**config.mk**
```make
export PLATFORM = asap7
export DESIGN_NAME = serial_adder
export DESIGN_NICKNAME = d
export VERILOG_FILES = /design/src/rtl/serial_adder.sv
export SDC_FILE = /design/constraint.sdc
export NUM_CORES = 1
export LEC_CHECK = 0
export ABC_AREA = 1
export BUFFER_PORTS_ARGS = -buffer_cell BUFx2_ASAP7_75t_R
export CAP_MARGIN = 20
export CORE_AREA = 1 1 9.7 9.9
export CORNER = BC
export CTS_BUF_LIST = BUFx4_ASAP7_75t_R BUFx8_ASAP7_75t_R BUFx16f_ASAP7_75t_R
export CTS_CLUSTER_DIAMETER = 20
export DETAILED_ROUTE_END_ITERATION = 10
export DIE_AREA = 0 0 10.7 10.9
export SYNTH_ARGS = -nofsm -noshare
export SYNTH_HDL_FRONTEND = slang
export SYNTH_SLANG_ARGS = --single-unit
```
**constraint.sdc**
```tcl
# times in ps, capacitances in fF
create_clock -name clk -period 220 [get_ports clk]
set_input_delay 11 -clock clk [delete_from_list [all_inputs] [get_ports clk]]
set_output_delay 11 -clock clk [all_outputs]
set_load 1 [all_outputs]
```
**src/rtl/serial_adder.sv**
```systemverilog
// Bit-serial WIDTH-bit adder: one full-adder cell plus a carry flop, LSB first.
// Optional subtract mode is compiled in with `define SERIAL_ADDER_SUB_EN.
module serial_adder #(
  parameter int WIDTH = 8
) (
  input  logic             clk,
  input  logic             rst_n,
  input  logic             start,
  input  logic [WIDTH-1:0] a,
  input  logic [WIDTH-1:0] b,
  input  logic             cin,
  input  logic             sub,
  output logic             busy,
  output logic             done,
  output logic [WIDTH-1:0] sum,
  output logic             cout
);

  localparam int CW = $clog2(WIDTH);
  localparam logic [CW-1:0] LAST = CW'(WIDTH - 1);

  typedef enum logic [1:0] {
    IDLE  = 2'd0,
    SHIFT = 2'd1,
    DONE  = 2'd2
  } state_t;

  state_t           r_state;
  state_t           w_state_next;
  logic [WIDTH-1:0] r_a;
  logic [WIDTH-1:0] r_b;
  logic [WIDTH-1:0] r_acc;
  logic [WIDTH-1:0] r_sum;
  logic [CW-1:0]    r_count;
  logic             r_carry;
  logic             r_cout;

  logic [WIDTH-1:0] w_b_load;
  logic             w_cin_load;
  logic             w_s;
  logic             w_c;
  logic             w_accept;
  logic             w_last;

`ifdef SERIAL_ADDER_SUB_EN
  // Two's-complement subtract: invert B and force the carry-in to 1.
  assign w_b_load   = sub ? ~b : b;
  assign w_cin_load = sub ? 1'b1 : cin;
`else
  assign w_b_load   = b;
  // sub has no effect in this build; masked so the port is still consumed.
  assign w_cin_load = cin | (sub & 1'b0);
`endif

  assign w_s      = r_a[0] ^ r_b[0] ^ r_carry;
  assign w_c      = (r_a[0] & r_b[0]) | (r_carry & (r_a[0] ^ r_b[0]));
  assign w_accept = (r_state == IDLE) && start;
  assign w_last   = (r_state == SHIFT) && (r_count == LAST);

  always_ff @(posedge clk or negedge rst_n) begin
    if (!rst_n) begin
      r_state <= IDLE;
    end else begin
      r_state <= w_state_next;
    end
  end

  always_comb begin
    w_state_next = r_state;
    case (r_state)
      IDLE:    if (start) w_state_next = SHIFT;
      SHIFT:   if (r_count == LAST) w_state_next = DONE;
      DONE:    w_state_next = IDLE;
      default: w_state_next = IDLE;
    endcase
  end

  always_ff @(posedge clk or negedge rst_n) begin
    if (!rst_n) begin
      r_a     <= '0;
      r_b     <= '0;
      r_acc   <= '0;
      r_carry <= 1'b0;
      r_count <= '0;
      r_sum   <= '0;
      r_cout  <= 1'b0;
    end else if (w_accept) begin
      r_a     <= a;
      r_b     <= w_b_load;
      r_carry <= w_cin_load;
      r_count <= '0;
    end else if (r_state == SHIFT) begin
      r_a     <= r_a >> 1;
      r_b     <= r_b >> 1;
      r_acc   <= {w_s, r_acc[WIDTH-1:1]};
      r_carry <= w_c;
      if (w_last) begin
        r_sum  <= {w_s, r_acc[WIDTH-1:1]};
        r_cout <= w_c;
      end else begin
        r_count <= r_count + 1'b1;
      end
    end
  end

  assign busy = (r_state == SHIFT);
  assign done = (r_state == DONE);
  assign sum  = r_sum;
  assign cout = r_cout;

endmodule

```
======== Word-level counts from Yosys, hierarchy flattened ========
Index checks and enable logic that the tools add are counted.
cells by class
  add/subtract/negate cells ............... 1
  multipliers ............................. 0
  divide/modulo/power cells ............... 0
  $lt $le $gt $ge ......................... 0
  equality and inequality tests ........... 6
  shift operators ......................... 0
  multiplexer cells ....................... 12
  bitwise gates (word level) .............. 6
  reductions and logical operators ........ 8
operators with widths
  operator                                                                  count
  8-bit two-way mux                                                         4
  3-bit two-way mux                                                         3
  2-bit AND reduction                                                       3
  2-bit two-way mux                                                         2
  2-bit inequality test (second input constant)                             2
  2-bit one-hot mux with 2 select lines                                     1
  3-bit by 1-bit adder with 3-bit output (second input constant)            1
  3-bit equality test (second input constant)                               1
  3-bit AND reduction                                                       1
  1-bit AND                                                                 2
  2-bit by 1-bit equality test with 1-bit output (second input constant)    1
  2-bit equality test (second input constant)                               1
  1-bit logical AND                                                         2
  2-bit logical NOT                                                         1
  1-bit two-way mux                                                         2
  2-bit by 1-bit inequality test with 1-bit output (second input constant)  1
  2-bit nonzero test                                                        1
  1-bit bitwise XOR                                                         2
  1-bit NOT                                                                 1
  1-bit bitwise OR                                                          1
storage, ports and cells
  register bits ........................... 39
  bits in latches ......................... 0
  memory bits (writable) .................. 0
  bits in read-only memories .............. 0
  output and inout bits ................... 11
  word-level logic and storage cells ...... 41
  memories ................................ 0

======== Depth between registers and ports, before layout ========
Gate-level depths: netlist of the first run.
  word-level depth ........................ 5
  gate-level depth with buffers ........... 6
  gate-level depth less buffers ........... 5

======== Least setup slack after synthesis of the first run ========
Ideal clock, no wire load.
  kind .................................... flip-flop to flip-flop
  start point ............................. reg r_state[0]
  end point ............................... reg r_a[1]
  library setup time ...................... 15.3 ps
  data arrival time ....................... 148.8 ps
  slack ................................... 55.9 ps
  cell stages (with the launch flop) ...... 6
  path buffers ............................ 1
  clock period less this slack ............ 164.1 ps
  path through ............................ DFFASRHQNx1 -> INVx5 -> OAI21x1 -> BUFx6f -> NAND2x1 -> NAND3x1
between the ends
  cells in the longest elaborated chain, start to end .. 3
  elaborated cells between the ends (all ways) .. 5
  those cells by class .................... eq/ne (1); mux (1); reduce/logical (3)
ends and longest elaborated chain
  element                                                  RTL line  source
  from (decl)                                              28        state_t r_state;
  from (signal assigned)                                   64        r_state <= w_state_next;
  2-bit logical NOT                                        57        assign w_accept = (r_state == IDLE) && start;
  1-bit logical AND                                        57
  8-bit two-way mux or 2-bit nonzero test (tied branches)  --
  to (signal assigned)                                     93        r_a <= r_a >> 1;
  to (decl)                                                30        logic [WIDTH-1:0] r_a;
Parallel ways exist; a longest one is shown, timed or not.
A chain may end at the register's enable or synchronous reset.

======== Worst setup path in the final report of the first run ========
  start point ............................. reg r_state[0]
  end point ............................... out busy
between the ends
  cells in the longest elaborated chain, start to end .. 1
ends and longest elaborated chain
  element                                         RTL line  source
  2-bit by 1-bit equality test with 1-bit output  106       assign busy = (r_state == SHIFT);
  to (decl)                                       13        output logic busy,
Every way passes these cells.

==> qor.csv, run 1 <==
stage;metric;value;unit
clocking;insertion_delay;41;ps
drt;vias;1829;
critical_path;reg2reg_slack;41;ps
finish;multi_input_logic_area;11.93;um^2
die;num_rows;32;
finish;num_antenna_cells;0;
sta;whs;0.3815;ps
global_route;grt_pass1_vias;1880;
sta;rsz0062_at_grt;no;
synth;netlist_area_pre_place;28.93;um^2
synth;yosys_most_used_dff;DFFASRHQNx1_ASAP7_75t_R;
critical_path;critical_path.reg2reg.endpoint;r_count[2]$_DFFE_PN0P_;
power_and_ir_drop;design_power_total;1.289;mW
critical_path;worst_setup_path_start_kind;flop;
die;pin_count;32;
power_and_ir_drop;share_clk_of_total_power;0.133;
die;die-area;116.6;um^2
sta;finalWorstPathRequiredPeriod;193.8;ps
power_and_ir_drop;total_leakage_power;16.70;nW
synth;synthesis.yosys.warnings;1;
synth;part_of_the_yosys_area_used_for_sequential_elements;0.4980;
power_and_ir_drop;vdd.ir_drop.worst;6.498;mV
clocking;max-clock-path-buffers;2;
hold_path;min-delay-path-class;in2async;
synth;synth.top_cells.by_area;DFFASRHQNx1_ASAP7_75t_R (50%), NAND2x1_ASAP7_75t_R (16%), OAI21x1_ASAP7_75t_R (7.7%);
synth;synth_cells;192;
finish;nFillCells;428;
critical_path;required;209;ps
synth;synth_most_common_cell;NAND2x1_ASAP7_75t_R;
finish;synthToLayoutAreaGrowth;29.89;%
drt;route.antenna.remaining_nets;0;
power_and_ir_drop;proportion_of_total_power_due_to_net_switching;0.4295;
global_route;grt-ovfl-total;0;
critical_path;worst-path-max-fanout;19;
placed_design;portBuffers;30;
critical_path;max_stage_delay;63;ps
synth;post_synth_most_frequent_cells;NAND2x1_ASAP7_75t_R (54), DFFASRHQNx1_ASAP7_75t_R (38), INVx1_ASAP7_75t_R (34), OAI21x1_ASAP7_75t_R (19), NAND3x1_ASAP7_75t_R (11);
sta;worst_slew_pin_slew;127.4;ps
sta;slew_violations;0;
sta;worst_clock_skew;2.040;ps
critical_path;reg2reg_depth;5;
power_and_ir_drop;switching_power;0.5536;mW
drt;totalWireLength;443;um
sta;finalCritPeriodShare;0.8811;
drt;detailedRoute.firstIterationViolations;51;
synth;synth_cell_types;22;
die;floorplan.core_area;74.65;um^2
finish;layout.area.seq;14.41;um^2
drt;remaining_drc_errors;0;
power_and_ir_drop;pwr-share-seq;0.371;
drt;detailedRoute.firstPassIterationCount;3;
sta;final.setup.tns;0;ps
synth;ys_async_sr_fraction;1.000;
synth;area_share_of_the_largest_cell_type_after_synthesis;0.4980;
global_route;maximum_number_of_pins_on_one_net_before_global_route_repair;39;
global_route;globalRouteTotalUtil;0.05306;
die;initial_utilization;0.3875;
placed_design;globalplace.congestion;0.5152;
sta;hold_violations;0;
power_and_ir_drop;power_density;34310;nW/um^2
placed_design;hpwlAfterDp;297.5;um
die;die_width;10.70;um
sta;final.setup.worst_slack;26.17;ps
synth;syn_area_per_cell;0.1507;um^2
clocking;post_cts_repair_resize_count;0;
drt;routedWlPerCell;1.217;um
finish;layout-drive-gt1-share;0.2800;
placed_design;dp.cells;320;
run_status;outcome;finished, final reports clean;
clocking;cts_tree;built;
clocking;h_tree_lvl_count;2;
critical_path;worstSetupEndpointType;output port;
critical_path;regToRegStartpoint;r_state[0]$_DFFE_PN0P_;
sta;finalSetupViolCount;0;
clocking;cts_root_buf;BUFx4_ASAP7_75t_R;
drt;route.detailed.vias_per_inst;5.025;
power_and_ir_drop;power.internal;0.7355;mW
critical_path;critical_path.slowest_cell;DFFASRHQNx1_ASAP7_75t_R;
synth;netlist.top_cell.by_area;DFFASRHQNx1_ASAP7_75t_R;
run;cap_violations;0;
sta;clock.fmax;5.159;GHz
finish;finish.net_count;321;
sta;slew-limit-headroom;0.6018;
critical_path;cells_traversed_along_the_worst_timing_path;NOR2x1 > BUFx6f > BUFx2;
clocking;clk_pin_slew;17;ps
die;die_height;10.90;um
critical_path;type_of_the_worst_setup_path;reg2out;
finish;final-instance-count-excl-fill;364;
clocking;clock-sinks;38;
clocking;cts-buffers-inserted;5;
global_route;grt_pass1_wl;798;um
power_and_ir_drop;combinationalPowerShare;0.496;
critical_path;arrival;183;ps
synth;synth.ff_latch_count;38;
placed_design;dp_worst_setup_slack;45.00;ps
cells by family after synthesis:
| group | synth area share |
|---|---|
| XOR/XNOR | 0.005544 |
| adder cells (fa/ha/maj) | 0.007056 |
| AO/OA/AOI/OAI | 0.1426 |
| other | 0.001512 |
| buffers and inverters | 0.08821 |
| flip-flops | 0.4980 |
| AND/OR/NAND/NOR | 0.2571 |
layer usage:
layer,GRT usage,share of wire,routed length [um]
M2,0.1090,0.38,168
M3,0.1056,0.50,222
M4,0.02835,0.086,38
M5,0.01734,0.032,14
M6,0,0,0
M7,0,0,0
cell type report:
class | count | share of cell area
clock buffers | 7 | 0.02095
repair buffers | 69 | 0.1366
inverters | 37 | 0.04618
multi-input cells | 110 | 0.3174
tie cells | 38 | 0.04424
clock inverters | 1 | 0.001552
flip-flops and latches | 38 | 0.3834
well taps | 64 | 0.04967
cell usage in the layout (no fill, tap or decap), drive strengths merged:
master     netlist  final
BUF              6     76
NAND2           55     55
DFFASRHQN       38     38
TIEHI            1     38
INV             37     38
OAI21           19     19
NAND3           12     12
AO21             7      7
NOR2             4      4
AOI22            4      4
AOI21            3      3
AO22             2      2
NOR3             1      1
OA21             1      1
XOR2             1      1
FA               1      1
how the worst max path moves through the flow:
stage,cells past startpoint,slack (ps),start,end
global placement,5,45,r_state[0]$_DFFE_PN0P_,r_count[2]$_DFFE_PN0P_
detailed placement,5,45,r_state[0]$_DFFE_PN0P_,r_count[2]$_DFFE_PN0P_
global route,3,21,r_state[0]$_DFFE_PN0P_,busy
finish,3,26,r_state[0]$_DFFE_PN0P_,busy
CTS,3,27,r_state[0]$_DFFE_PN0P_,busy
floorplan,5,56,r_state[0]$_DFFE_PN0P_,r_a[1]$_DFFE_PN0P_
power groups by stage:
stage               Sequential [mW]  Clock [mW]  Combinational [mW]
global placement              0.486           0               0.628
CTS                           0.480       0.174               0.646
floorplan                     0.480           0               0.564
global route                  0.485       0.180               0.680
finish                        0.479       0.171               0.639
detailed placement            0.487           0               0.629
stage by stage:
stage | cell area (um^2) | utilization
final | 37.57 | 0.5033
after global routing | 37.57 | 0.5033
after CTS | 37.57 | 0.5033
after detailed placement | 34.10 | 0.4568
after global placement | 34.10 | 0.4568
after floorplan | 30.55 | -
sequential cells by signal, indices dropped and copies added, names as in the netlist:
signal / flops
cout: 1
r_b: 8
sum: 8
r_state: 2
r_a: 8
r_acc: 7
r_count: 3
r_carry: 1
repair_timing:
item,in CTS,in global routing
hold buffers,36,0
hold endpoints to repair,57,0
setup buffers,0,0
worst max-delay path: cells and delay by family (launching register included):
kind / cells / cell delay, ps
flops: 1 / 63
buf+inv: 2 / 48
simple gates: 1 / 26
Note: power is estimated with default switching activity, not from simulation.
==> inputs of run 2 (changes only) <==
Settings changed: CTS_BUF_LIST BUFx4_ASAP7_75t_R BUFx8_ASAP7_75t_R BUFx16f_ASAP7_75t_R to BUFx4_ASAP7_75t_R.
==> run 2 against run 1 <==
  * Flip-flop and latch count unchanged
  * Final cell count unchanged
  * Register-to-register slack is essentially flat
  * Critical endpoint unchanged
  * Power down 1.4%
  * Critical path depth is the same
  * Clock power shrank 11%
  * Design area shrank 0.31%
  * First-iteration DRC count rose by 9.8%
  * Via count grew 0.71%
  * Clock skew hardly changed
  * Worst hold slack improved by 1.8 ps
  * Utilization fell by 0.16 points
==> qor.csv, run 2 (synthesized netlist as in run 1, its figures left out) <==
stage;metric;value;unit;change
finish;num_antenna_cells;0;;unchanged
drt;routedWlPerCell;1.228;um;+0.90%
die;num_rows;32;;unchanged
clocking;cts_root_buf;BUFx4_ASAP7_75t_R;;
power_and_ir_drop;power_density;33940;nW/um^2;-1.1%
sta;hold_violations;0;;unchanged
critical_path;required;209;ps;about the same
drt;route.detailed.vias_per_inst;5.060;;+0.71%
die;die-area;116.6;um^2;unchanged
clocking;cts-buffers-inserted;5;;unchanged
sta;finalWorstPathRequiredPeriod;192.9;ps;-0.9064 ps
sta;slew-limit-headroom;0.6061;;+0.004342
sta;rsz0062_at_grt;no;;
clocking;clock-sinks;38;;unchanged
placed_design;portBuffers;30;;unchanged
drt;remaining_drc_errors;0;;unchanged
clocking;clk_pin_slew;17;ps;about the same
finish;utilization;0.5018;;-0.001562
die;die_height;10.90;um;unchanged
global_route;globalRouteTotalUtil;0.05325;;+0.0001838
drt;totalWireLength;447;um;+0.90%
global_route;grt_pass1_vias;1877;;-0.16%
run;cap_violations;0;;unchanged
sta;clock.fmax;5.183;GHz;+0.47%
critical_path;worst_setup_path_start_kind;flop;;
critical_path;worstSetupEndpointType;output port;;
die;floorplan.core_area;74.65;um^2;unchanged
clocking;h_tree_lvl_count;2;;unchanged
clocking;cts_tree;built;;
sta;worst_slew_pin_slew;126.0;ps;-1.389 ps
placed_design;hpwlAfterDp;297.5;um;unchanged
drt;detailedRoute.firstPassIterationCount;3;;unchanged
global_route;grt_pass1_wl;801;um;+0.38%
hold_path;min-delay-path-class;in2async;;
critical_path;reg2reg_depth;5;;unchanged
power_and_ir_drop;vdd.ir_drop.worst;6.483;mV;-0.23%
global_route;grt-ovfl-total;0;;unchanged
finish;finish.net_count;321;;unchanged
sta;finalCritPeriodShare;0.8769;;-0.004120
global_route;maximum_number_of_pins_on_one_net_before_global_route_repair;39;;unchanged
drt;route.antenna.remaining_nets;0;;unchanged
critical_path;arrival;182;ps;about the same
sta;worst_clock_skew;2.016;ps;-0.02419 ps
finish;synthToLayoutAreaGrowth;29.48;%;
sta;finalSetupViolCount;0;;unchanged
clocking;max-clock-path-buffers;2;;unchanged
power_and_ir_drop;total_leakage_power;16.58;nW;-0.72%
die;pin_count;32;;unchanged
critical_path;worst-path-max-fanout;19;;unchanged
placed_design;globalplace.congestion;0.5152;;unchanged
sta;final.setup.tns;0;ps;unchanged
finish;most_frequent_cells_in_the_layout;BUFx2_ASAP7_75t_R (66), NAND2x1_ASAP7_75t_R (54), DFFASRHQNx1_ASAP7_75t_R (38), TIEHIx1_ASAP7_75t_R (38), INVx1_ASAP7_75t_R (34);;
drt;vias;1842;;+0.71%
finish;layout.cells.most_common;BUFx2_ASAP7_75t_R;;
drt;detailedRoute.firstIterationViolations;56;;+9.8%
die;die_width;10.70;um;unchanged
critical_path;type_of_the_worst_setup_path;reg2out;;
run_status;outcome;finished, final reports clean;;
die;initial_utilization;0.3875;;unchanged
clocking;insertion_delay;41;ps;about the same
sta;slew_violations;0;;unchanged
finish;layout-drive-gt1-share;0.2800;;unchanged
==> run 2: cell count changes in the layout (fill, tap and decap cells not counted), sizes merged <==
cell  change
BUF       -1
INV       +1
==> run 2: critical path, stage by stage, from the launching register on <==
cell,delay [ps]
DFFASRHQNx1_ASAP7_75t_R,63
NOR2x1_ASAP7_75t_R,26
BUFx6f_ASAP7_75t_R,28
BUFx2_ASAP7_75t_R,20
==> run 2: metrics by stage <==
stage	setup WS [ps]	hold WS [ps]	cells	power, mW	area (um^2)
5_1_grt	20.84	1.830	364	1.328	37.46
2_1_floorplan	55.89	-5.904	229	1.043	30.55
3_5_place_dp	45.00	24.06	320	1.116	34.10
3_3_place_gp	44.62	24.02	320	1.114	34.10
4_1_cts	26.93	1.570	364	1.283	37.46
6_report	27.07	2.159	364	1.271	37.46
==> run 2: final timing paths <==
| kind | startpoint | endpoint | slack (ps) |
|---|---|---|---|
| min | rst_n | sum[4]$_DFFE_PN0P_ | 2 |
| min in group clk | a[0] | r_a[0]$_DFFE_PN0P_ | 3 |
| min reg2reg | r_acc[1]$_DFFE_PN0P_ | sum[0]$_DFFE_PN0P_ | 38 |
| max | r_state[0]$_DFFE_PN0P_ | busy | 27 |
| max reg2reg | r_state[0]$_DFFE_PN0P_ | r_count[2]$_DFFE_PN0P_ | 42 |
| max in group asynchronous | rst_n | r_a[3]$_DFFE_PN0P_ | 194 |
==> run 2: cell type report <==
type / count / area, um^2
Clock inverter: 2 / 0.1166
Inverter: 37 / 1.735
Timing Repair Buffer: 69 / 5.132
Multi-Input combinational cell: 110 / 11.93
Clock buffer: 6 / 0.6124
Tap cell: 64 / 1.866
Sequential cell: 38 / 14.41
Tie cell: 38 / 1.662
Fill cell: 431 / 37.19
==> run 2: layer usage <==
metal	wire (um)	global-route usage	share of wire
M7	0	0	0
M4	37	0.02835	0.083
M2	173	0.1106	0.39
M6	0	0	0
M3	221	0.1051	0.49
M5	14	0.01734	0.031
==> run 2: timing repair <==
item                                    4_1_cts  5_1_grt
gates resized for setup                       0        0
hold buffers                                 36        0
endpoints found under the hold margin        57        0
endpoints found under the setup margin        0        0
setup buffers                                 0        0
==> run 2: where the power goes <==
part / switching, mW / internal, mW / total, mW
combinational: 0.398 / 0.242 / 0.640
sequential: 0.0721 / 0.407 / 0.479
clock: 0.0850 / 0.0681 / 0.153
total: 0.555 / 0.717 / 1.27
